`src/rtl/pipe_hazard_pkg.sv`:
```
// Shared types and constants for the pipe_hazard interlock / forwarding unit.
package pipe_hazard_pkg;

    localparam int REG_IDX_W = 5;

    // Forward-select encodings: 0 reads the register file, k takes stage k's result.
    localparam int SEL_RF = 0;
    localparam int SEL_X  = 1;
    localparam int SEL_M  = 2;
    localparam int SEL_WB = 3;

    typedef struct packed {
        logic                 valid;
        logic [REG_IDX_W-1:0] rd;
        logic                 regwren;
        logic                 memren;
    } shadow_entry_t;

    function automatic shadow_entry_t make_entry(
        input logic                 valid,
        input logic [REG_IDX_W-1:0] rd,
        input logic                 regwren,
        input logic                 memren
    );
        shadow_entry_t e;
        e.valid   = valid;
        e.rd      = rd;
        e.regwren = regwren;
        e.memren  = memren;
        return e;
    endfunction

endpackage

```
`src/rtl/pipe_hazard_srcchk.sv`:
```
// Per-source hazard check: finds the youngest in-flight writer of one source
// register and decides between stalling and forwarding from that stage.
module pipe_hazard_srcchk
    import pipe_hazard_pkg::*;
#(
    parameter int NSTAGE     = 3,
    parameter int LOAD_READY = 2,
    parameter int SEL_W      = $clog2(NSTAGE + 1),
    parameter bit FWD_EN     = 1'b0
) (
    input  logic                        use_i,
    input  logic [REG_IDX_W-1:0]        idx_i,
    input  shadow_entry_t [NSTAGE:1]    entries_i,
    output logic                        stall_o,
    output logic [SEL_W-1:0]            sel_o
);

    logic hit;
    logic hit_load;
    int   hit_k;

    // Scan oldest to youngest so the lowest matching stage is what remains.
    always_comb begin
        hit      = 1'b0;
        hit_load = 1'b0;
        hit_k    = 0;
        for (int k = NSTAGE; k >= 1; k--) begin
            if (use_i && (idx_i != '0) && entries_i[k].valid &&
                entries_i[k].regwren && (entries_i[k].rd == idx_i)) begin
                hit      = 1'b1;
                hit_load = entries_i[k].memren;
                hit_k    = k;
            end
        end
    end

    always_comb begin
        stall_o = 1'b0;
        sel_o   = SEL_W'(SEL_RF);
        if (FWD_EN) begin
            stall_o = hit && hit_load && (hit_k < LOAD_READY);
            if (hit && !stall_o) begin
                sel_o = SEL_W'(hit_k);
            end
        end else begin
            // The oldest stage is covered by the register-file write-through.
            stall_o = hit && (hit_k < NSTAGE);
        end
    end

endmodule

```
`src/rtl/pipe_hazard.sv`:
```
// Pipeline hazard unit: shadow of post-decode stages, stall/flush/forward
// decisions and saturating event counters. Forwarding enabled by PIPE_HAZARD_FORWARD_EN.
module pipe_hazard
    import pipe_hazard_pkg::*;
#(
    parameter int NSTAGE     = 3,
    parameter int LOAD_READY = 2,
    parameter int CNT_W      = 32,
    parameter int SEL_W      = $clog2(NSTAGE + 1)
) (
    input  logic                 clk,
    input  logic                 reset,
    input  logic                 id_valid_i,
    input  logic [4:0]           id_rs1_i,
    input  logic [4:0]           id_rs2_i,
    input  logic                 id_rs1_use_i,
    input  logic                 id_rs2_use_i,
    input  logic [4:0]           id_rd_i,
    input  logic                 id_regwren_i,
    input  logic                 id_memren_i,
    input  logic                 ex_redirect_i,
    output logic                 stall_o,
    output logic                 flush_o,
    output logic [SEL_W-1:0]     fwd_rs1_sel_o,
    output logic [SEL_W-1:0]     fwd_rs2_sel_o,
    output logic [CNT_W-1:0]     stall_cnt_o,
    output logic [CNT_W-1:0]     flush_cnt_o
);

`ifdef PIPE_HAZARD_FORWARD_EN
    localparam bit FWD_EN = 1'b1;
`else
    localparam bit FWD_EN = 1'b0;
`endif

    shadow_entry_t [NSTAGE:1] shadow_q, shadow_d;
    logic [CNT_W-1:0]         stall_cnt_q, stall_cnt_d;
    logic [CNT_W-1:0]         flush_cnt_q, flush_cnt_d;

    logic active;
    logic rs1_stall, rs2_stall;

    // Outputs are forced quiet while reset is held, independent of any clock edge.
    assign active = id_valid_i & ~reset;

    pipe_hazard_srcchk #(
        .NSTAGE     (NSTAGE),
        .LOAD_READY (LOAD_READY),
        .SEL_W      (SEL_W),
        .FWD_EN     (FWD_EN)
    ) u_rs1_chk (
        .use_i     (id_rs1_use_i & active),
        .idx_i     (id_rs1_i),
        .entries_i (shadow_q),
        .stall_o   (rs1_stall),
        .sel_o     (fwd_rs1_sel_o)
    );

    pipe_hazard_srcchk #(
        .NSTAGE     (NSTAGE),
        .LOAD_READY (LOAD_READY),
        .SEL_W      (SEL_W),
        .FWD_EN     (FWD_EN)
    ) u_rs2_chk (
        .use_i     (id_rs2_use_i & active),
        .idx_i     (id_rs2_i),
        .entries_i (shadow_q),
        .stall_o   (rs2_stall),
        .sel_o     (fwd_rs2_sel_o)
    );

    // A redirect squashes the dependent instruction, so it overrides any stall.
    assign flush_o = ex_redirect_i & ~reset;
    assign stall_o = (rs1_stall | rs2_stall) & ~flush_o;

    always_comb begin
        shadow_d    = shadow_q;
        shadow_d[1] = make_entry(1'b0, '0, 1'b0, 1'b0);
        if (id_valid_i && !stall_o && !flush_o) begin
            shadow_d[1] = make_entry(1'b1, id_rd_i, id_regwren_i, id_memren_i);
        end
        for (int k = 2; k <= NSTAGE; k++) begin
            shadow_d[k] = shadow_q[k-1];
        end
    end

    always_comb begin
        stall_cnt_d = stall_cnt_q;
        flush_cnt_d = flush_cnt_q;
        if (stall_o && (stall_cnt_q != {CNT_W{1'b1}})) begin
            stall_cnt_d = stall_cnt_q + CNT_W'(1);
        end
        if (flush_o && (flush_cnt_q != {CNT_W{1'b1}})) begin
            flush_cnt_d = flush_cnt_q + CNT_W'(1);
        end
    end

    always_ff @(posedge clk or posedge reset) begin
        if (reset) begin
            shadow_q    <= '0;
            stall_cnt_q <= '0;
            flush_cnt_q <= '0;
        end else begin
            shadow_q    <= shadow_d;
            stall_cnt_q <= stall_cnt_d;
            flush_cnt_q <= flush_cnt_d;
        end
    end

    assign stall_cnt_o = stall_cnt_q;
    assign flush_cnt_o = flush_cnt_q;

endmodule
```
`config.mk`:
```
export PLATFORM = asap7
export DESIGN_NAME = pipe_hazard
export DESIGN_NICKNAME = d
export VERILOG_FILES = /design/src/rtl/pipe_hazard_pkg.sv /design/src/rtl/pipe_hazard_srcchk.sv /design/src/rtl/pipe_hazard.sv
export SDC_FILE = /design/constraint.sdc
export NUM_CORES = 1
export LEC_CHECK = 0
export BUFFER_PORTS_ARGS = -buffer_cell BUFx2_ASAP7_75t_R
export CORE_MARGIN = 1
export CORE_UTILIZATION = 58
export CORNER = BC
export CTS_BUF_LIST = BUFx8_ASAP7_75t_R
export CTS_CLUSTER_SIZE = 40
export DETAILED_ROUTE_END_ITERATION = 8
export GPL_TIMING_DRIVEN = 0
export PLACE_DENSITY_LB_ADDON = 0.15
export SYNTH_ARGS = -nofsm -noshare
export SYNTH_HDL_FRONTEND = slang
export SYNTH_SLANG_ARGS = --single-unit
export TNS_END_PERCENT = 20
```
`constraint.sdc`:
```
# times in ps, capacitances in fF
create_clock -name clk -period 540 [get_ports clk]
set_clock_uncertainty 10 [all_clocks]
set_input_delay 108 -clock clk [delete_from_list [all_inputs] [get_ports clk]]
set_output_delay 108 -clock clk [all_outputs]
set_load 0.5 [all_outputs]
```
`asap7_excerpts/config.mk`:
```
# Excerpt of asap7/config.mk
# A value set with ?= is a default, which the design's own settings replace.
export DONT_USE_CELLS          = *x1p*_ASAP7* *xp*_ASAP7*
export DONT_USE_CELLS          += SDF* ICG*
export IO_PLACER_H             ?= M4
export IO_PLACER_V             ?= M5
export MIN_ROUTING_LAYER       ?= M2
export MIN_CLK_ROUTING_LAYER   ?= M4
export MAX_ROUTING_LAYER       ?= M7
```
`asap7_excerpts/tech.lef`:
```
# Excerpt of asap7/lef/asap7_tech_1x_201209.lef
LAYER M2
  TYPE ROUTING ;
  DIRECTION HORIZONTAL ;
  WIDTH 0.018 ;
  PITCH 0.045 0.036 ;
END M2
LAYER M3
  TYPE ROUTING ;
  DIRECTION VERTICAL ;
  PITCH 0.036 ;
  WIDTH 0.018 ;
END M3
LAYER M4
  TYPE ROUTING ;
  DIRECTION HORIZONTAL ;
  PITCH 0.048 ;
  WIDTH 0.024 ;
END M4
LAYER M5
  TYPE ROUTING ;
  DIRECTION VERTICAL ;
  PITCH 0.048 ;
  WIDTH 0.024 ;
END M5
LAYER M6
  TYPE ROUTING ;
  DIRECTION HORIZONTAL ;
  PITCH 0.064 ;
  WIDTH 0.032 ;
END M6
LAYER M7
  TYPE ROUTING ;
  DIRECTION VERTICAL ;
  PITCH 0.064 ;
  WIDTH 0.032 ;
  TYPE ROUTING ;
  DIRECTION VERTICAL ;
END M7
# Excerpt of asap7/lef/asap7sc7p5t_28_R_1x_220121a.lef
SITE asap7sc7p5t
  CLASS CORE ;
  SIZE 0.054 BY 0.270 ;
END asap7sc7p5t
```
`asap7_excerpts/setRC.tcl`:
```
# Excerpt of asap7/setRC.tcl
# kohm/um and fF/um, for estimates until the routed wires are extracted.
set_layer_rc -layer M2 -resistance 4.62311E-02 -capacitance 1.84542E-01
set_layer_rc -layer M3 -resistance 3.63251E-02 -capacitance 1.53955E-01
set_layer_rc -layer M4 -resistance 2.03083E-02 -capacitance 1.89434E-01
set_layer_rc -layer M5 -resistance 1.93005E-02 -capacitance 1.71593E-01
set_layer_rc -layer M6 -resistance 1.18619E-02 -capacitance 1.76146E-01
set_layer_rc -layer M7 -resistance 1.25311E-02 -capacitance 1.47030E-01
set_wire_rc -signal -resistance 3.23151E-02 -capacitance 1.73323E-01
set_wire_rc -clock -resistance 5.13971E-02 -capacitance 1.44549E-01
```
`asap7_excerpts/cells.lib`:
```
/* Parts of the Liberty data used for synthesis and timing (excerpt, values as in the source). It
   holds, for a selection of cell families, the type with the most instances after synthesis (run
   1). It also covers part of the worst setup path after layout (run 1). Delay tables are given for
   some arcs of that path, cut to the rows and columns near its slews and loads. Where several
   tables fit an arc's edges, the slowest sets its delay; tables that set no delay on this path are
   left out. Units and nominal conditions, the same in each file, are given once. Other cells,
   attributes and tables are omitted. */
/* asap7/lib/NLDM/asap7sc7p5t_AO_RVT_FF_nldm_211120.lib.gz */
library (asap7sc7p5t_AO_RVT_FF_nldm_211120) {
  delay_model : table_lookup;
  capacitive_load_unit (1,ff);
  leakage_power_unit : "1pW";
  time_unit : "1ps";
  voltage_unit : "1V";
  nom_temperature : 0;
  nom_voltage : 0.77;
  operating_conditions (PVT_0P77V_0C) {
    process : 1;
    temperature : 0;
    voltage : 0.77;
  }
  lu_table_template (delay_template_7x7_x1) {
    variable_1 : input_net_transition;
    variable_2 : total_output_net_capacitance;
  }
  cell (AOI22x1_ASAP7_75t_R) {
    area : 0.1458;
    pin (Y) {
      direction : output;
      function : "(!A1 * !B1) + (!A1 * !B2) + (!A2 * !B1) + (!A2 * !B2)";
      timing () {
        related_pin : "A2";
        timing_sense : negative_unate;
        timing_type : combinational;
        when : "(A1 * !B1 * B2)";
        cell_fall (delay_template_7x7_x1) {
          index_1 ("5, 10, 20");
          index_2 ("1.44, 2.88, 5.76, 11.52");
          values ( \
            "7.82697, 10.8116, 16.7091, 28.184", \
            "9.22589, 12.2306, 18.136, 29.6861", \
            "11.55, 15.1824, 21.2048, 32.5791" \
          );
        }
      }
    }
    pin (A1) {
      direction : input;
      capacitance : 1.19891;
    }
    pin (A2) {
      direction : input;
      capacitance : 1.33496;
    }
    pin (B1) {
      direction : input;
      capacitance : 1.10319;
    }
    pin (B2) {
      direction : input;
      capacitance : 1.24856;
    }
  }
}
/* asap7/lib/NLDM/asap7sc7p5t_INVBUF_RVT_FF_nldm_220122.lib.gz */
library (asap7sc7p5t_INVBUF_RVT_FF_nldm_211120) {
  lu_table_template (delay_template_7x7_x1) {
    variable_1 : input_net_transition;
    variable_2 : total_output_net_capacitance;
  }
  cell (BUFx2_ASAP7_75t_R) {
    area : 0.0729;
    pin (Y) {
      direction : output;
      function : "A";
      timing () {
        related_pin : "A";
        timing_sense : positive_unate;
        timing_type : combinational;
        cell_fall (delay_template_7x7_x1) {
          index_1 ("5, 10, 20, 40");
          index_2 ("1.44, 2.88, 5.76, 11.52");
          values ( \
            "13.3951, 15.6055, 19.421, 26.363", \
            "15.033, 17.2451, 21.0313, 27.9712", \
            "18.1586, 20.3794, 24.1683, 31.066", \
            "22.9131, 25.2633, 29.1814, 36.1697" \
          );
        }
      }
    }
    pin (A) {
      direction : input;
      capacitance : 0.577042;
    }
  }
  cell (INVx1_ASAP7_75t_R) {
    area : 0.04374;
    leakage_power () {
      value : 32.6162;
    }
    pin (Y) {
      direction : output;
      function : "!A";
    }
    pin (A) {
      direction : input;
      capacitance : 0.683716;
    }
  }
  cell (INVx2_ASAP7_75t_R) {
    area : 0.05832;
    pin (Y) {
      direction : output;
      function : "!A";
      timing () {
        related_pin : "A";
        timing_sense : negative_unate;
        timing_type : combinational;
        cell_rise (delay_template_7x7_x1) {
          index_1 ("5, 10, 20");
          index_2 ("23.04, 46.08");
          values ( \
            "33.4802, 63.7118", \
            "35.1223, 65.3697", \
            "38.5453, 68.7406" \
          );
        }
      }
    }
    pin (A) {
      direction : input;
      capacitance : 1.32045;
    }
  }
}
/* asap7/lib/NLDM/asap7sc7p5t_SIMPLE_RVT_FF_nldm_211120.lib.gz */
library (asap7sc7p5t_SIMPLE_RVT_FF_nldm_250407) {
  lu_table_template (delay_template_7x7) {
    variable_1 : input_net_transition;
    variable_2 : total_output_net_capacitance;
  }
  cell (AND2x2_ASAP7_75t_R) {
    area : 0.08748;
    cell_leakage_power : 91.3895;
    leakage_power () {
      value : 91.3895;
    }
    pin (Y) {
      direction : output;
      function : "(A * B)";
    }
    pin (A) {
      direction : input;
      capacitance : 0.565527;
    }
    pin (B) {
      direction : input;
      capacitance : 0.577011;
    }
  }
  cell (AND4x1_ASAP7_75t_R) {
    area : 0.10206;
    pin (Y) {
      direction : output;
      function : "(A * B * C * D)";
      timing () {
        related_pin : "B";
        timing_sense : positive_unate;
        timing_type : combinational;
        cell_rise (delay_template_7x7) {
          index_1 ("40, 80");
          index_2 ("1.44, 2.88, 5.76");
          values ( \
            "29.2817, 34.2178, 42.7747", \
            "33.9873, 38.9708, 47.5331" \
          );
        }
      }
    }
    pin (A) {
      direction : input;
      capacitance : 0.65759;
    }
    pin (B) {
      direction : input;
      capacitance : 0.613859;
    }
    pin (C) {
      direction : input;
      capacitance : 0.612111;
    }
    pin (D) {
      direction : input;
      capacitance : 0.630056;
    }
  }
  cell (OR3x1_ASAP7_75t_R) {
    area : 0.08748;
    cell_leakage_power : 72.8067;
    leakage_power () {
      value : 72.8067;
    }
    pin (Y) {
      direction : output;
      function : "(A) + (B) + (C)";
    }
    pin (A) {
      direction : input;
      capacitance : 0.653695;
    }
    pin (B) {
      direction : input;
      capacitance : 0.613187;
    }
    pin (C) {
      direction : input;
      capacitance : 0.646268;
    }
  }
  cell (XNOR2x2_ASAP7_75t_R) {
    area : 0.16038;
    cell_leakage_power : 154.365;
    leakage_power () {
      value : 154.365;
    }
    pin (Y) {
      direction : output;
      function : "(A * B) + (!A * !B)";
    }
    pin (A) {
      direction : input;
      capacitance : 1.08224;
    }
    pin (B) {
      direction : input;
      capacitance : 1.01434;
    }
  }
}
/* asap7/lib/NLDM/asap7sc7p5t_SEQ_RVT_FF_nldm_220123.lib */
library (asap7sc7p5t_SEQ_RVT_FF_nldm_220123) {
  cell (DFFASRHQNx1_ASAP7_75t_R) {
    area : 0.37908;
    leakage_power () {
      value : 190.671;
    }
    pin (QN) {
      direction : output;
      function : "IQN";
    }
    pin (CLK) {
      direction : input;
      capacitance : 0.503152;
    }
    pin (D) {
      direction : input;
      capacitance : 0.623429;
    }
    pin (RESETN) {
      direction : input;
      capacitance : 0.802909;
    }
    pin (SETN) {
      direction : input;
      capacitance : 1.16446;
    }
    ff (IQN,IQNN) {
      clear : "!SETN";
      clocked_on : "CLK";
      next_state : "!D";
      preset : "!RESETN";
    }
  }
}
```
Cells and area after synthesis (run 1), for the excerpt's cell types
instances and area
  cell type         count  area of all instances (sq um)
  DFFASRHQNx1       78     29.568
  INVx1             74     3.237
  XNOR2x2           52     8.340
  OR3x1             36     3.149
  AND2x2            12     1.050
  BUFx2             11     0.802
  AOI22x1           2      0.292
  AND4x1            2      0.204
  other types (23)  122    14.434
  all cells         389    61.076

Cell delays on the worst setup path of the routed design (run 1)
With extracted wires. A load is pins plus wire; the timer also models wire resistance, so a delay can differ from the table's value at that load.

start of the path
  path type = input port to output port
  arrival at the input port = 108.0 ps

arcs
  cell type  arc      edges         input wire delay (ps)  input slew (ps)  load capacitance (fF)  cell delay (ps)
  BUFx2      A -> Y   fall -> fall  0.0                    0.1              1.40                   11.7
  INVx2      A -> Y   fall -> rise  0.1                    6.9              39.25                  49.8
  BUFx16f    A -> Y   rise -> rise  0.9                    129.7            39.98                  36.0
  AND4x1     B -> Y   rise -> rise  12.0                   46.3             2.13                   32.3
  AND2x2     A -> Y   rise -> rise  0.2                    19.8             1.39                   17.2
  AOI22x1    A2 -> Y  rise -> fall  0.1                    8.7              5.18                   16.1
  BUFx2      A -> Y   fall -> fall  1.3                    33.5             9.01                   30.7
  INVx1      A -> Y   fall -> rise  1.7                    28.1             0.66                   9.6
  BUFx2      A -> Y   rise -> rise  0.0                    11.0             0.66                   13.4

end of the path
  arrival = 341.1 ps
  required time = 422.0 ps
  setup slack = 80.9 ps

==> flow_summary.html, run 1 <==
<table>
<tr><th>Metric</th><th>Value</th></tr>
<tr><th colspan="2">Status</th></tr>
<tr><td>Status</td><td>finished clean</td></tr>
<tr><th colspan="2">Pwr</th></tr>
<tr><td>Overall power consumption</td><td>0.419 mW</td></tr>
<tr><td>Maximum vdd ir drop</td><td>2480 uV</td></tr>
<tr><td>Power density relative to cell area</td><td>5560 nW/um^2</td></tr>
<tr><td>Static leakage</td><td>38.4 nW</td></tr>
<tr><th colspan="2">Setup path</th></tr>
<tr><td>Endpoint kind of the worst setup timing path</td><td>primary output</td></tr>
<tr><td>Highest net fanout along the worst path</td><td>42</td></tr>
<tr><td>Bufs and invs on worst path</td><td>6</td></tr>
<tr><td>Biggest cell delay along the critical path</td><td>50 ps</td></tr>
<tr><td>Cell depth of the worst flop-to-flop path</td><td>7</td></tr>
<tr><td>Terminus of the critical flop-to-flop path</td><td>stall_cnt_o[12]</td></tr>
<tr><td>Data arrival at the endpoint of the critical path</td><td>341 ps</td></tr>
<tr><td>Slowest library cell on the worst path</td><td>INVx2_ASAP7_75t_R</td></tr>
<tr><td>CP Class</td><td>in2out</td></tr>
<tr><td>FF-to-FF setup slack</td><td>approximately 250 ps</td></tr>
<tr><td>Worst flop-to-flop path startpoint</td><td>stall_cnt_o[0]</td></tr>
<tr><td>Data required time of the critical path</td><td>422 ps</td></tr>
<tr><td>Crit path cell chain</td><td>BUFx2, INVx2, BUFx16f, AND4x1, AND2x2, AOI22x1, BUFx2, INVx1, BUFx2</td></tr>
<tr><td>Cell occurring most often along the worst timing path</td><td>BUFx2_ASAP7_75t_R</td></tr>
<tr><td>Family with the most delay on the worst path</td><td>buffers and inverters</td></tr>
<tr><td>Crit path launch type</td><td>primary input</td></tr>
<tr><th colspan="2">Clocking</th></tr>
<tr><td>H-tree lvl count</td><td>3</td></tr>
<tr><td>Clk buf depth</td><td>2</td></tr>
<tr><td>Clock-pin slew of the registers on the worst-case setup and hold paths</td><td>between 10 and 15 ps</td></tr>
<tr><td>Number of buffers inserted during clock tree synthesis</td><td>9</td></tr>
<tr><td># resized after CTS</td><td>0</td></tr>
<tr><td>Post-CTS Hold Fix Bufs</td><td>0</td></tr>
<tr><td>CTS tree</td><td>built</td></tr>
<tr><td>Count of clock tree sinks</td><td>78</td></tr>
<tr><td>Insertion delay of the later-clocked pin in the worst-skew pair</td><td>41 ps</td></tr>
<tr><td>Number of post-CTS setup repair buffers</td><td>0</td></tr>
<tr><td>Root buf cell</td><td>BUFx8_ASAP7_75t_R</td></tr>
<tr><th colspan="2">Hold path</th></tr>
<tr><td>Worst min path class</td><td>reg2reg</td></tr>
<tr><td>Worst Hold Launch</td><td>shadow_d[15]</td></tr>
<tr><td>Sink of the worst hold path</td><td>shadow_d[23]</td></tr>
<tr><td>Worst Hold Depth</td><td>1</td></tr>
<tr><th colspan="2">STA</th></tr>
<tr><td>Final period utilization</td><td>between 80% and 90%</td></tr>
<tr><td>Slew headroom</td><td>a little under 60%</td></tr>
<tr><td>Slew at the pin with the worst max-slew slack</td><td>135 ps</td></tr>
<tr><td>Slew Limit Fails</td><td>0</td></tr>
<tr><td>Fin. Hold Viols</td><td>0</td></tr>
<tr><td>Finish-stage setup viols</td><td>0</td></tr>
<tr><td>Post-layout min period</td><td>459 ps</td></tr>
<tr><td>Final setup slack of the worst path</td><td>80.9 ps</td></tr>
<tr><td>Unrepaired setup endpoints after global routing</td><td>no</td></tr>
<tr><td>Fmax</td><td>2180 MHz</td></tr>
<tr><th colspan="2">GRT</th></tr>
<tr><td>Overflow after GRT</td><td>0</td></tr>
<tr><td>GRT Util Overall</td><td>9.30%</td></tr>
<tr><td>Via count of the first global-routing pass</td><td>3,968</td></tr>
<tr><td>Maximum number of pins on one net before global-route repair</td><td>43</td></tr>
<tr><td>First-pass GRT wire length</td><td>1820 um</td></tr>
<tr><th colspan="2">Synth</th></tr>
<tr><td>Simple-Gate Fraction of Synth Area</td><td>21.4%</td></tr>
<tr><td>Post-synthesis async set-or-reset flop share</td><td>100%</td></tr>
<tr><td>Distinct cell type count of the synthesized netlist</td><td>31</td></tr>
<tr><td>Synth top area cells</td><td>DFFASRHQNx1_ASAP7_75t_R 48%, XNOR2x2_ASAP7_75t_R 14%, XNOR2x1_ASAP7_75t_R 6.0%, OR4x1_ASAP7_75t_R 5.7%, INVx1_ASAP7_75t_R 5.3%</td></tr>
<tr><td>Mapped Cells</td><td>389</td></tr>
<tr><td>Dominant register cell in the synthesized netlist</td><td>DFFASRHQNx1_ASAP7_75t_R</td></tr>
<tr><td>Sequential cell area fraction in the yosys report</td><td>about half</td></tr>
<tr><td>Adder and majority gate portion of the synthesized area</td><td>0%</td></tr>
<tr><td>Number of storage elements in the synthesis netlist</td><td>78</td></tr>
<tr><td>Mean cell area of the mapped netlist</td><td>0.157 sq um</td></tr>
<tr><td>Yosys Warn Count</td><td>1</td></tr>
<tr><td>Synthesized cell area</td><td>about 61 sq um</td></tr>
<tr><td>Cell type contributing the most total cell area after synthesis</td><td>DFFASRHQNx1_ASAP7_75t_R</td></tr>
<tr><td>Synthesized-area fraction occupied by ao, oa, aoi and oai cells</td><td>2.94%</td></tr>
<tr><td>Combinational family with the most area after synthesis</td><td>simple AND/OR/NAND/NOR gates</td></tr>
<tr><td>Area share of the leading cell type in the synthesized netlist</td><td>about half</td></tr>
<tr><td>Area share of xor/xnor cells in the synthesized design</td><td>19.7%</td></tr>
<tr><th colspan="2">Layout</th></tr>
<tr><td>Final standard cell utilization of the core</td><td>73.9%</td></tr>
<tr><td>Most common cell after layout, fill and taps aside</td><td>BUFx2_ASAP7_75t_R</td></tr>
<tr><td>Share of layout cells above drive strength 1</td><td>35.7%</td></tr>
<tr><td>Area overhead of the layout relative to synthesis</td><td>23.4%</td></tr>
<tr><td>Highest-count cells in the layout ignoring fill and taps</td><td>98 x BUFx2_ASAP7_75t_R, 78 x DFFASRHQNx1_ASAP7_75t_R, 78 x TIEHIx1_ASAP7_75t_R, 74 x INVx1_ASAP7_75t_R, 52 x XNOR2x2_ASAP7_75t_R</td></tr>
<tr><td>Antenna diodes</td><td>0</td></tr>
<tr><td># nets final</td><td>a little under 600</td></tr>
<tr><th colspan="2">Floorplanning</th></tr>
<tr><td>Overall die area</td><td>150 sq um</td></tr>
<tr><td>Top Ports</td><td>93</td></tr>
<tr><td>Area of the core</td><td>roughly 100 sq um</td></tr>
<tr><td>Die width</td><td>12.3 um</td></tr>
<tr><td>Chip height</td><td>12.3 um</td></tr>
<tr><td>Initial Util</td><td>59.9%</td></tr>
<tr><td>Rows</td><td>37</td></tr>
<tr><th colspan="2">Drt</th></tr>
<tr><td>M2 routed wirelength after detailed routing</td><td>roughly 350 um</td></tr>
<tr><td>Starting DRC count in detailed routing</td><td>96</td></tr>
<tr><td>Routed wire length</td><td>around 1100 um</td></tr>
<tr><td>Number of vias per cell</td><td>6.28</td></tr>
<tr><td>Remaining antenna violation count</td><td>0</td></tr>
<tr><td>Via count of the routed design</td><td>roughly 4k</td></tr>
<tr><td>Remaining design rule violation count</td><td>0</td></tr>
<tr><td>Total iterations of the first detailed-routing run</td><td>4</td></tr>
<tr><td>Detail-routed net length per standard cell</td><td>approximately 1.7 um</td></tr>
<tr><td>M3 wire len</td><td>548 um</td></tr>
<tr><td>M4 wirelength from detailed routing</td><td>122 um</td></tr>
<tr><th colspan="2">Placement</th></tr>
<tr><td>Worst setup slack before clock tree synthesis</td><td>a little under 90 ps</td></tr>
<tr><td>Count of port buffers added during placement</td><td>87</td></tr>
<tr><td>Final RePlAce weighted congestion</td><td>0.531</td></tr>
<tr><td>Estimated wirelength of the detail-placed design</td><td>860 um</td></tr>
<tr><th colspan="2">Job</th></tr>
<tr><td>Number of max-capacitance violations reported</td><td>0</td></tr>
</table>
[how the worst max path moves through the flow]
stage,start,depth (start not counted),endpoint,slack [ps]
2_1_floorplan,reset,7,stall_o,13
3_3_place_gp,reset,9,stall_o,-70
3_5_place_dp,reset,9,stall_o,87
4_1_cts,reset,9,stall_o,87
5_1_grt,reset,9,stall_o,70
6_report,reset,9,stall_o,81
[final cells by class]
class,count,area (sq um)
inverters,74,3.25
well taps,74,2.16
clock buffers,9,1.57
multi-input cells,220,26.9
plain buffers,15,1.30
flip-flops and latches,78,29.6
repair buffers,88,6.66
fillers,540,26.6
clock inverters,6,0.365
tie cells,82,3.59
[state kept, by name, summed over array words and instances, names as in the netlist]
signal       flops
flush_cnt_o     32
shadow_d        14
stall_cnt_o     32
[stage by stage]
stage / TNS [ps] / instance area, sq um / hold slack, ps / std cells
floorplan: 0 / 64.6 / 25.4 / 469
global placement: -77.7 / 73.1 / 26.6 / 630
detailed placement: 0 / 73.4 / 26.4 / 631
CTS: 0 / 75.3 / 26.8 / 646
global route: 0 / 75.3 / 29.4 / 646
finish: 0 / 75.3 / 26.9 / 646
[routing by layer]
metal  vias up  part of all wire (%)  GRT usage (%)
M1        1515                     -              -
M2        2188                    32           19.4
M3         286                    50           19.0
M4          66                    11           3.13
M5           0                   6.1           4.23
M6           0                     0              0
M7           -                     0              0
[Yosys cell counts, types with 5 or more instances]
master	count
XNOR2x1_ASAP7_75t_R	21
AND2x2_ASAP7_75t_R	12
OR5x1_ASAP7_75t_R	14
OR4x2_ASAP7_75t_R	9
NOR2x1_ASAP7_75t_R	12
BUFx2_ASAP7_75t_R	11
OR3x1_ASAP7_75t_R	36
OR4x1_ASAP7_75t_R	34
DFFASRHQNx1_ASAP7_75t_R	78
OR2x2_ASAP7_75t_R	5
XNOR2x2_ASAP7_75t_R	52
INVx1_ASAP7_75t_R	74
[power breakdown]
| part | internal [mW] | switching, mW | total (mW) |
|---|---|---|---|
| combinational | 0.0467 | 0.0348 | 0.0814 |
| clock | 0.0791 | 0.0750 | 0.154 |
| sequential | 0.167 | 0.0169 | 0.184 |
| total | 0.293 | 0.127 | 0.419 |
[cell families after synthesis]
family          Yosys count
xor+xnor                 73
compound gates           15
flops                    78
buf+inv                  89
simple gates            132
other cells               2
[worst register-to-register path: stages, from the launching register on]
cell	delay, ps
DFFASRHQNx1_ASAP7_75t_R	59
OR5x1_ASAP7_75t_R	43
OR4x2_ASAP7_75t_R	43
OR5x2_ASAP7_75t_R	51
NOR3x2_ASAP7_75t_R	17
BUFx6f_ASAP7_75t_R	19
OR5x1_ASAP7_75t_R	22
XNOR2x1_ASAP7_75t_R	16
No activity file was read; power rests on OpenSTA's default activity.
==> run 2, diff against run 1 <==
- ABC_AREA: default -> 1
- CAP_MARGIN: default -> 20
- CORE_UTILIZATION: 58 -> 59
==> flow_summary.html, run 2 <==
<table>
<tr><th>Metric</th><th>Value</th></tr>
<tr><th colspan="2">Synth</th></tr>
<tr><td>Mean cell area of the mapped netlist</td><td>0.137 sq um (was 0.157 sq um)</td></tr>
<tr><td>Area share of the leading cell type in the synthesized netlist</td><td>37.0% (was 48.4%)</td></tr>
<tr><td>Synth top area cells</td><td>DFFASRHQNx1_ASAP7_75t_R 37%, OAI21x1_ASAP7_75t_R 12%, XOR2x2_ASAP7_75t_R 7.8%, NAND2x1_ASAP7_75t_R 7.8%, NOR2x1_ASAP7_75t_R 7.3% (was DFFASRHQNx1_ASAP7_75t_R 48%, XNOR2x2_ASAP7_75t_R 14%, XNOR2x1_ASAP7_75t_R 6.0%, OR4x1_ASAP7_75t_R 5.7%, INVx1_ASAP7_75t_R 5.3%)</td></tr>
<tr><td>Yosys Warn Count</td><td>1 (unchanged)</td></tr>
<tr><td>Post-synthesis async set-or-reset flop share</td><td>100% (unchanged)</td></tr>
<tr><td>Cell type contributing the most total cell area after synthesis</td><td>DFFASRHQNx1_ASAP7_75t_R (unchanged)</td></tr>
<tr><td>Sequential cell area fraction in the yosys report</td><td>37.0% (was 48.4%)</td></tr>
<tr><td>Most common cell in the netlist</td><td>INVx1_ASAP7_75t_R (was DFFASRHQNx1_ASAP7_75t_R)</td></tr>
<tr><td>Mapped Cells</td><td>583 (was 389)</td></tr>
<tr><td>Number of storage elements in the synthesis netlist</td><td>78 (unchanged)</td></tr>
<tr><td>Synthesized cell area</td><td>79.8 sq um (was 61.1 sq um)</td></tr>
<tr><td>Distinct cell type count of the synthesized netlist</td><td>34 (was 31)</td></tr>
<tr><td>Most common library cells after synthesis</td><td>82 x INVx1_ASAP7_75t_R, 79 x OAI21x1_ASAP7_75t_R, 78 x DFFASRHQNx1_ASAP7_75t_R (was 78 x DFFASRHQNx1_ASAP7_75t_R, 74 x INVx1_ASAP7_75t_R, 52 x XNOR2x2_ASAP7_75t_R)</td></tr>
<tr><td>Dominant register cell in the synthesized netlist</td><td>DFFASRHQNx1_ASAP7_75t_R (unchanged)</td></tr>
<tr><th colspan="2">Setup path</th></tr>
<tr><td>End of the critical path</td><td>stall_o (unchanged)</td></tr>
<tr><td>Data arrival at the endpoint of the critical path</td><td>285 ps (was 341 ps)</td></tr>
<tr><td>Crit. Startpoint</td><td>reset (unchanged)</td></tr>
<tr><td>Crit path launch type</td><td>primary input (unchanged)</td></tr>
<tr><td>FF-to-FF setup slack</td><td>266 ps (was 246 ps)</td></tr>
<tr><td>Terminus of the critical flop-to-flop path</td><td>flush_cnt_o[16] (was stall_cnt_o[12])</td></tr>
<tr><td>Cell depth of the worst flop-to-flop path</td><td>11 (was 7)</td></tr>
<tr><td>Highest net fanout along the worst path</td><td>41 (was 42)</td></tr>
<tr><td>CP Class</td><td>in2out (unchanged)</td></tr>
<tr><td>Data required time of the critical path</td><td>422 ps (about the same)</td></tr>
<tr><td>Worst flop-to-flop path startpoint</td><td>flush_cnt_o[1] (was stall_cnt_o[0])</td></tr>
<tr><td>Endpoint kind of the worst setup timing path</td><td>primary output (unchanged)</td></tr>
<tr><th colspan="2">Drt</th></tr>
<tr><td>Remaining design rule violation count</td><td>0 (unchanged)</td></tr>
<tr><td>Detail-routed net length per standard cell</td><td>1.67 um (was 1.69 um)</td></tr>
<tr><td>Starting DRC count in detailed routing</td><td>50 (was 96)</td></tr>
<tr><td>Routed wire length</td><td>1420 um (was 1090 um)</td></tr>
<tr><td>Number of vias per cell</td><td>6.25 (was 6.28)</td></tr>
<tr><td>Via count of the routed design</td><td>5,322 (was 4,055)</td></tr>
<tr><td>Total iterations of the first detailed-routing run</td><td>4 (unchanged)</td></tr>
<tr><td>Remaining antenna violation count</td><td>0 (unchanged)</td></tr>
<tr><th colspan="2">Placement</th></tr>
<tr><td>Count of port buffers added during placement</td><td>87 (unchanged)</td></tr>
<tr><td>Placement Cell Area</td><td>92.8 sq um (was 73.4 sq um)</td></tr>
<tr><td>Final RePlAce weighted congestion</td><td>0.547 (was 0.531)</td></tr>
<tr><td>Estimated wirelength of the detail-placed design</td><td>1130 um (was 860 um)</td></tr>
<tr><th colspan="2">Layout</th></tr>
<tr><td>Highest-count cells in the layout ignoring fill and taps</td><td>96 x BUFx2_ASAP7_75t_R, 82 x INVx1_ASAP7_75t_R, 79 x OAI21x1_ASAP7_75t_R, 78 x DFFASRHQNx1_ASAP7_75t_R, 78 x TIEHIx1_ASAP7_75t_R (was 98 x BUFx2_ASAP7_75t_R, 78 x DFFASRHQNx1_ASAP7_75t_R, 78 x TIEHIx1_ASAP7_75t_R, 74 x INVx1_ASAP7_75t_R, 52 x XNOR2x2_ASAP7_75t_R)</td></tr>
<tr><td>Post-route design area</td><td>94.9 sq um (was 75.3 sq um)</td></tr>
<tr><td>Filler Cells Inserted</td><td>708 (was 540)</td></tr>
<tr><td>Area overhead of the layout relative to synthesis</td><td>18.9% (was 23.4%)</td></tr>
<tr><td>Most common cell after layout, fill and taps aside</td><td>BUFx2_ASAP7_75t_R (unchanged)</td></tr>
<tr><td>Share of layout cells above drive strength 1</td><td>31.4% (was 35.7%)</td></tr>
<tr><td># nets final</td><td>786 (was 591)</td></tr>
<tr><td>Antenna diodes</td><td>0 (unchanged)</td></tr>
<tr><td>Multi-input gate area</td><td>44.1 sq um (was 26.9 sq um)</td></tr>
<tr><td>Storage cell area</td><td>29.6 sq um (unchanged)</td></tr>
<tr><th colspan="2">STA</th></tr>
<tr><td>Post-layout min period</td><td>403 ps (was 459 ps)</td></tr>
<tr><td>Fin. Hold Viols</td><td>0 (unchanged)</td></tr>
<tr><td>Unrepaired setup endpoints after global routing</td><td>no (unchanged)</td></tr>
<tr><td>Slew Limit Fails</td><td>0 (unchanged)</td></tr>
<tr><td>Final period utilization</td><td>74.6% (was 85.0%)</td></tr>
<tr><td>Worst slack on hold paths</td><td>25.4 ps (was 26.9 ps)</td></tr>
<tr><td>Slew at the pin with the worst max-slew slack</td><td>54.2 ps (was 135 ps)</td></tr>
<tr><td>Setup total negative slack</td><td>0 ps (unchanged)</td></tr>
<tr><td>Fmax</td><td>2480 MHz (was 2180 MHz)</td></tr>
<tr><td>Slew headroom</td><td>83.1% (was 57.9%)</td></tr>
<tr><td>Finish-stage setup viols</td><td>0 (unchanged)</td></tr>
<tr><th colspan="2">Pwr</th></tr>
<tr><td>Power density relative to cell area</td><td>5270 nW/um^2 (was 5560 nW/um^2)</td></tr>
<tr><td>Maximum vdd ir drop</td><td>2920 uV (was 2480 uV)</td></tr>
<tr><td>Overall power consumption</td><td>0.501 mW (was 0.419 mW)</td></tr>
<tr><td>Static leakage</td><td>53.4 nW (was 38.4 nW)</td></tr>
<tr><th colspan="2">Floorplanning</th></tr>
<tr><td>Top Ports</td><td>93 (unchanged)</td></tr>
<tr><td>Area of the core</td><td>131 sq um (was 102 sq um)</td></tr>
<tr><td>Die width</td><td>13.6 um (was 12.3 um)</td></tr>
<tr><td>Chip height</td><td>13.6 um (was 12.3 um)</td></tr>
<tr><td>Initial Util</td><td>60.9% (was 59.9%)</td></tr>
<tr><td>Rows</td><td>42 (was 37)</td></tr>
<tr><td>Overall die area</td><td>186 sq um (was 150 sq um)</td></tr>
<tr><th colspan="2">Clocking</th></tr>
<tr><td>Post-CTS Hold Fix Bufs</td><td>0 (unchanged)</td></tr>
<tr><td>Count of clock tree sinks</td><td>78 (unchanged)</td></tr>
<tr><td>Number of post-CTS setup repair buffers</td><td>0 (unchanged)</td></tr>
<tr><td>CTS tree</td><td>built (unchanged)</td></tr>
<tr><td>Insertion delay of the later-clocked pin in the worst-skew pair</td><td>42 ps (was 41 ps)</td></tr>
<tr><td>Clock-pin slew of the registers on the worst-case setup and hold paths</td><td>13 ps (was 12 ps)</td></tr>
<tr><td># resized after CTS</td><td>0 (unchanged)</td></tr>
<tr><td>Root buf cell</td><td>BUFx8_ASAP7_75t_R (unchanged)</td></tr>
<tr><td>Number of buffers inserted during clock tree synthesis</td><td>9 (unchanged)</td></tr>
<tr><td>H-tree lvl count</td><td>3 (unchanged)</td></tr>
<tr><td>Clk buf depth</td><td>2 (unchanged)</td></tr>
<tr><th colspan="2">Hold path</th></tr>
<tr><td>Worst Hold Launch</td><td>shadow_d[9] (was shadow_d[15])</td></tr>
<tr><td>Worst min path class</td><td>reg2reg (unchanged)</td></tr>
<tr><th colspan="2">GRT</th></tr>
<tr><td>Maximum number of pins on one net before global-route repair</td><td>42 (was 43)</td></tr>
<tr><td>GRT Util Overall</td><td>9.89% (was 9.30%)</td></tr>
<tr><td>Overflow after GRT</td><td>0 (unchanged)</td></tr>
<tr><td>First-pass GRT wire length</td><td>2330 um (was 1820 um)</td></tr>
<tr><td>Via count of the first global-routing pass</td><td>5,099 (was 3,968)</td></tr>
<tr><th colspan="2">Job</th></tr>
<tr><td>Number of max-capacitance violations reported</td><td>0 (unchanged)</td></tr>
<tr><th colspan="2">Status</th></tr>
<tr><td>Status</td><td>finished clean (unchanged)</td></tr>
</table>
## run 2: cell types whose count changed after synthesis, sizes merged, moves of 22 or more
| cell | delta |
|---|---|
| OR4 | -38 |
| XNOR2 | -63 |
| AND3 | +22 |
| NAND2 | +82 |
| XOR2 | +40 |
| NOR2 | +62 |
| OAI21 | +75 |
| OR3 | -36 |
## run 2: where the power goes
part | internal [mW] | total, mW | switching [mW]
registers | 0.171 | 0.196 | 0.0253
clock network | 0.0833 | 0.173 | 0.0894
logic | 0.0645 | 0.132 | 0.0677
total | 0.318 | 0.501 | 0.182
## run 2: worst max-delay path, cell delays in order
cell                 delay [ps]
BUFx2_ASAP7_75t_R            11
INVx2_ASAP7_75t_R            15
BUFx16f_ASAP7_75t_R          25
NAND2x1_ASAP7_75t_R          34
INVx1_ASAP7_75t_R            30
AOI21x1_ASAP7_75t_R          18
BUFx6f_ASAP7_75t_R           18
BUFx2_ASAP7_75t_R            15
## run 2: per-layer routing
metal | GRT usage [%] | wire (um) | vias to the layer above
M1 | - | - | 2084
M2 | 21.0 | 508 | 2915
M3 | 20.8 | 727 | 262
M4 | 3.13 | 122 | 61
M5 | 3.36 | 60 | 0
M6 | 0 | 0 | 0
M7 | 0 | 0 | -
## run 2: layout make-up
class / instances / share of cell area [%]
multi-input cells: 393 / 46.4
flip-flops and latches: 78 / 31.1
repair buffers: 89 / 7.36
inverters: 92 / 4.39
tie cells: 82 / 3.78
well taps: 84 / 2.58
plain buffers: 18 / 2.04
clock buffers: 9 / 1.66
clock inverters: 7 / 0.630
## run 2: how the worst min path moves through the flow
| stage | slack [ps] | end | cells past startpoint |
|---|---|---|---|
| after floorplan | 24 | shadow_d[17] | 1 |
| after global placement | 25 | shadow_d[17] | 1 |
| after detailed placement | 25 | shadow_d[17] | 1 |
| after CTS | 25 | shadow_d[17] | 1 |
| after global routing | 28 | shadow_d[17] | 1 |
| final | 25 | shadow_d[17] | 1 |
## run 2: logic make-up after synthesis
group / after synthesis / share of synthesized area (%)
AND/OR/NAND/NOR: 238 / 30.0
buffers and inverters: 110 / 7.65
AO/OA/AOI/OAI: 105 / 15.2
flip-flops: 78 / 37.0
XOR/XNOR: 50 / 10.1
other: 2 / 0.110
## run 2: through the flow
step	util (%)	setup slack (ps)	std cells
floorplan	-	111	663
CTS	72.4	141	852
detailed placement	70.8	141	836
global placement	70.3	38.0	834
global route	72.4	122	852
finish	72.4	137	852
==> run 3, diff against run 2 <==
- ABC_AREA: 1 -> 0
- CORE_UTILIZATION: 59 -> 58
- clock period: 540 -> 415 ps (I/O delays scaled with it)
==> flow_summary.html, run 3 (same netlist as run 1, synthesis figures left out) <==
<table>
<tr><th>Metric</th><th>Value</th></tr>
<tr><th colspan="2">Status</th></tr>
<tr><td>Status</td><td>finished clean (unchanged)</td></tr>
<tr><th colspan="2">Drt</th></tr>
<tr><td>M3 wire len</td><td>549 um (was 727 um)</td></tr>
<tr><td>Detail-routed net length per standard cell</td><td>1.70 um (was 1.67 um)</td></tr>
<tr><td>M4 wirelength from detailed routing</td><td>103 um (was 122 um)</td></tr>
<tr><td>Routed wire length</td><td>1100 um (was 1420 um)</td></tr>
<tr><td>Remaining design rule violation count</td><td>0 (unchanged)</td></tr>
<tr><td>Starting DRC count in detailed routing</td><td>119 (was 50)</td></tr>
<tr><td>Number of vias per cell</td><td>6.39 (was 6.25)</td></tr>
<tr><td>Total iterations of the first detailed-routing run</td><td>3 (was 4)</td></tr>
<tr><td>Remaining antenna violation count</td><td>0 (unchanged)</td></tr>
<tr><td>Via count of the routed design</td><td>4,132 (was 5,322)</td></tr>
<tr><td>M2 routed wirelength after detailed routing</td><td>380 um (was 508 um)</td></tr>
<tr><th colspan="2">Layout</th></tr>
<tr><td>Multi-input gate area</td><td>26.9 sq um (was 44.1 sq um)</td></tr>
<tr><td>Area overhead of the layout relative to synthesis</td><td>23.6% (was 18.9%)</td></tr>
<tr><td>Most common cell after layout, fill and taps aside</td><td>BUFx2_ASAP7_75t_R (unchanged)</td></tr>
<tr><td>Number of cells in the finished layout apart from fillers</td><td>647 (was 852)</td></tr>
<tr><td>Filler Cells Inserted</td><td>510 (was 708)</td></tr>
<tr><td>Share of layout cells above drive strength 1</td><td>35.8% (was 31.4%)</td></tr>
<tr><td>Antenna diodes</td><td>0 (unchanged)</td></tr>
<tr><td>Highest-count cells in the layout ignoring fill and taps</td><td>98 x BUFx2_ASAP7_75t_R, 78 x DFFASRHQNx1_ASAP7_75t_R, 78 x TIEHIx1_ASAP7_75t_R, 74 x INVx1_ASAP7_75t_R, 52 x XNOR2x2_ASAP7_75t_R (was 96 x BUFx2_ASAP7_75t_R, 82 x INVx1_ASAP7_75t_R, 79 x OAI21x1_ASAP7_75t_R, 78 x DFFASRHQNx1_ASAP7_75t_R, 78 x TIEHIx1_ASAP7_75t_R)</td></tr>
<tr><td># nets final</td><td>591 (was 786)</td></tr>
<tr><td>Storage cell area</td><td>29.6 sq um (unchanged)</td></tr>
<tr><th colspan="2">Floorplanning</th></tr>
<tr><td>Top Ports</td><td>93 (unchanged)</td></tr>
<tr><td>Area of the core</td><td>102 sq um (was 131 sq um)</td></tr>
<tr><td>Rows</td><td>37 (was 42)</td></tr>
<tr><td>Chip height</td><td>12.3 um (was 13.6 um)</td></tr>
<tr><td>Overall die area</td><td>150 sq um (was 186 sq um)</td></tr>
<tr><td>Initial Util</td><td>59.9% (was 60.9%)</td></tr>
<tr><td>Die width</td><td>12.3 um (was 13.6 um)</td></tr>
<tr><th colspan="2">Clocking</th></tr>
<tr><td>Insertion delay of the later-clocked pin in the worst-skew pair</td><td>42 ps (about the same)</td></tr>
<tr><td>Clock-pin slew of the registers on the worst-case setup and hold paths</td><td>13 ps (about the same)</td></tr>
<tr><td>H-tree lvl count</td><td>3 (unchanged)</td></tr>
<tr><td>Count of clock tree sinks</td><td>78 (unchanged)</td></tr>
<tr><td>Number of buffers inserted during clock tree synthesis</td><td>9 (unchanged)</td></tr>
<tr><td>Clk buf depth</td><td>2 (unchanged)</td></tr>
<tr><td>CTS tree</td><td>built (unchanged)</td></tr>
<tr><td>Number of post-CTS setup repair buffers</td><td>0 (unchanged)</td></tr>
<tr><td>Root buf cell</td><td>BUFx8_ASAP7_75t_R (unchanged)</td></tr>
<tr><th colspan="2">STA</th></tr>
<tr><td>Slew Limit Fails</td><td>0 (unchanged)</td></tr>
<tr><td>Fmax</td><td>2550 MHz</td></tr>
<tr><td>Finish-stage setup viols</td><td>0 (unchanged)</td></tr>
<tr><td>Fin. Hold Viols</td><td>0 (unchanged)</td></tr>
<tr><td>Final setup slack of the worst path</td><td>22.2 ps (was 137 ps)</td></tr>
<tr><td>Final period utilization</td><td>94.7%</td></tr>
<tr><td>Unrepaired setup endpoints after global routing</td><td>no (unchanged)</td></tr>
<tr><td>Slew headroom</td><td>71.0% (was 83.1%)</td></tr>
<tr><td>Post-layout min period</td><td>393 ps</td></tr>
<tr><td>Slew at the pin with the worst max-slew slack</td><td>92.9 ps (was 54.2 ps)</td></tr>
<tr><th colspan="2">Hold path</th></tr>
<tr><td>Worst Hold Launch</td><td>shadow_d[15] (was shadow_d[9])</td></tr>
<tr><td>Worst min path class</td><td>reg2reg (unchanged)</td></tr>
<tr><th colspan="2">Setup path</th></tr>
<tr><td>FF-to-FF setup slack</td><td>121 ps (was 266 ps)</td></tr>
<tr><td>Levels on crit path</td><td>9 (was 8)</td></tr>
<tr><td>Data arrival at the endpoint of the critical path</td><td>300 ps (was 285 ps)</td></tr>
<tr><td>Family with the most delay on the worst path</td><td>buffers and inverters (unchanged)</td></tr>
<tr><td>Crit path cell chain</td><td>BUFx2, INVx3, BUFx16f, AND4x1, AND2x2, AOI22x1, BUFx2, INVx1, BUFx2 (was BUFx2, INVx2, BUFx16f, NAND2x1, INVx1, AOI21x1, BUFx6f, BUFx2)</td></tr>
<tr><td>Endpoint kind of the worst setup timing path</td><td>primary output (unchanged)</td></tr>
<tr><td>Cell occurring most often along the worst timing path</td><td>BUFx2_ASAP7_75t_R (unchanged)</td></tr>
<tr><td>Crit. Startpoint</td><td>reset (unchanged)</td></tr>
<tr><td>Highest net fanout along the worst path</td><td>42 (was 41)</td></tr>
<tr><td>Cell depth of the worst flop-to-flop path</td><td>7 (was 11)</td></tr>
<tr><td>Worst flop-to-flop path startpoint</td><td>stall_cnt_o[0] (was flush_cnt_o[1])</td></tr>
<tr><td>Biggest cell delay along the critical path</td><td>35 ps (was 34 ps)</td></tr>
<tr><td>CP Class</td><td>in2out (unchanged)</td></tr>
<tr><td>Slowest library cell on the worst path</td><td>INVx3_ASAP7_75t_R (was NAND2x1_ASAP7_75t_R)</td></tr>
<tr><td>End of the critical path</td><td>stall_o (unchanged)</td></tr>
<tr><td>Crit path launch type</td><td>primary input (unchanged)</td></tr>
<tr><td>Data required time of the critical path</td><td>322 ps (was 422 ps)</td></tr>
<tr><td>Terminus of the critical flop-to-flop path</td><td>stall_cnt_o[27] (was flush_cnt_o[16])</td></tr>
<tr><td>Bufs and invs on worst path</td><td>6 (unchanged)</td></tr>
<tr><th colspan="2">Placement</th></tr>
<tr><td>Worst setup slack before clock tree synthesis</td><td>9.99 ps (was 141 ps)</td></tr>
<tr><td>Dpl cells</td><td>631 (was 836)</td></tr>
<tr><td>Count of port buffers added during placement</td><td>87 (unchanged)</td></tr>
<tr><td>Estimated wirelength of the detail-placed design</td><td>847 um (was 1130 um)</td></tr>
<tr><td>Final RePlAce weighted congestion</td><td>0.529 (was 0.547)</td></tr>
<tr><th colspan="2">GRT</th></tr>
<tr><td>GRT Util Overall</td><td>9.47% (was 9.89%)</td></tr>
<tr><td>Overflow after GRT</td><td>0 (unchanged)</td></tr>
<tr><td>First-pass GRT wire length</td><td>1860 um (was 2330 um)</td></tr>
<tr><td>Via count of the first global-routing pass</td><td>4,067 (was 5,099)</td></tr>
<tr><td>Maximum number of pins on one net before global-route repair</td><td>43 (was 42)</td></tr>
<tr><th colspan="2">Pwr</th></tr>
<tr><td>Static leakage</td><td>38.5 nW (was 53.4 nW)</td></tr>
<tr><td>Maximum vdd ir drop</td><td>3070 uV (was 2920 uV)</td></tr>
<tr><td>Power density relative to cell area</td><td>7390 nW/um^2 (was 5270 nW/um^2)</td></tr>
<tr><th colspan="2">Job</th></tr>
<tr><td>Number of max-capacitance violations reported</td><td>0 (unchanged)</td></tr>
</table>
run 3: worst min path at each step:
stage / endpoint / slack (ps) / cells after the start
after CTS: shadow_d[23] / 26 / 1
after global routing: shadow_d[23] / 27 / 1
final: shadow_d[23] / 25 / 1
after detailed placement: shadow_d[23] / 27 / 1
after floorplan: shadow_d[23] / 25 / 1
after global placement: shadow_d[23] / 27 / 1
run 3: timing repair:
item                       in CTS  in global routing
setup endpoints to repair       0                  1
resized for setup               0                  1
hold buffers                    0                  0
hold endpoints to repair        0                  0
run 3: worst register-to-register path, stage delays in order, from the launching register on:
cell                     delay (ps)
DFFASRHQNx1_ASAP7_75t_R          60
OR5x1_ASAP7_75t_R                43
OR4x2_ASAP7_75t_R                43
OR5x2_ASAP7_75t_R                52
NOR3x2_ASAP7_75t_R               16
BUFx6f_ASAP7_75t_R               19
OR5x1_ASAP7_75t_R                21
XNOR2x1_ASAP7_75t_R              17
run 3: power breakdown:
part | switching [mW] | internal, mW
combinational | 0.0451 | 0.0607
sequential | 0.0220 | 0.217
clock | 0.108 | 0.106
total | 0.175 | 0.383
run 3: metrics by stage:
stage / cell area (sq um) / hold WS [ps] / power [mW] / util [%] / setup TNS [ps]
floorplan: 64.6 / 25.4 / 0.315 / - / 0
global placement: 73.1 / 26.6 / 0.347 / 71.7 / -32.9
detailed placement: 73.4 / 26.9 / 0.349 / 72.0 / 0
CTS: 75.5 / 25.7 / 0.560 / 74.0 / 0
global route: 75.5 / 26.6 / 0.578 / 74.0 / 0
finish: 75.5 / 25.4 / 0.558 / 74.0 / 0
run 3: metal layers:
layer / vias up / global-route usage (%) / part of all wire [%]
M5: 0 / 3.98 / 5.9
M4: 67 / 3.15 / 9.4
M6: 0 / 0 / 0
M3: 257 / 19.3 / 50
M7: - / 0 / 0
M1: 1520 / - / -
M2: 2288 / 20.2 / 35
run 3: layout make-up:
cell class / count / share of cell area (%)
well taps: 74 / 2.86
inverters: 74 / 4.33
flip-flops and latches: 78 / 39.2
clock buffers: 9 / 2.09
repair buffers: 88 / 8.83
plain buffers: 15 / 1.72
multi-input cells: 220 / 35.6
tie cells: 82 / 4.75
clock inverters: 7 / 0.657
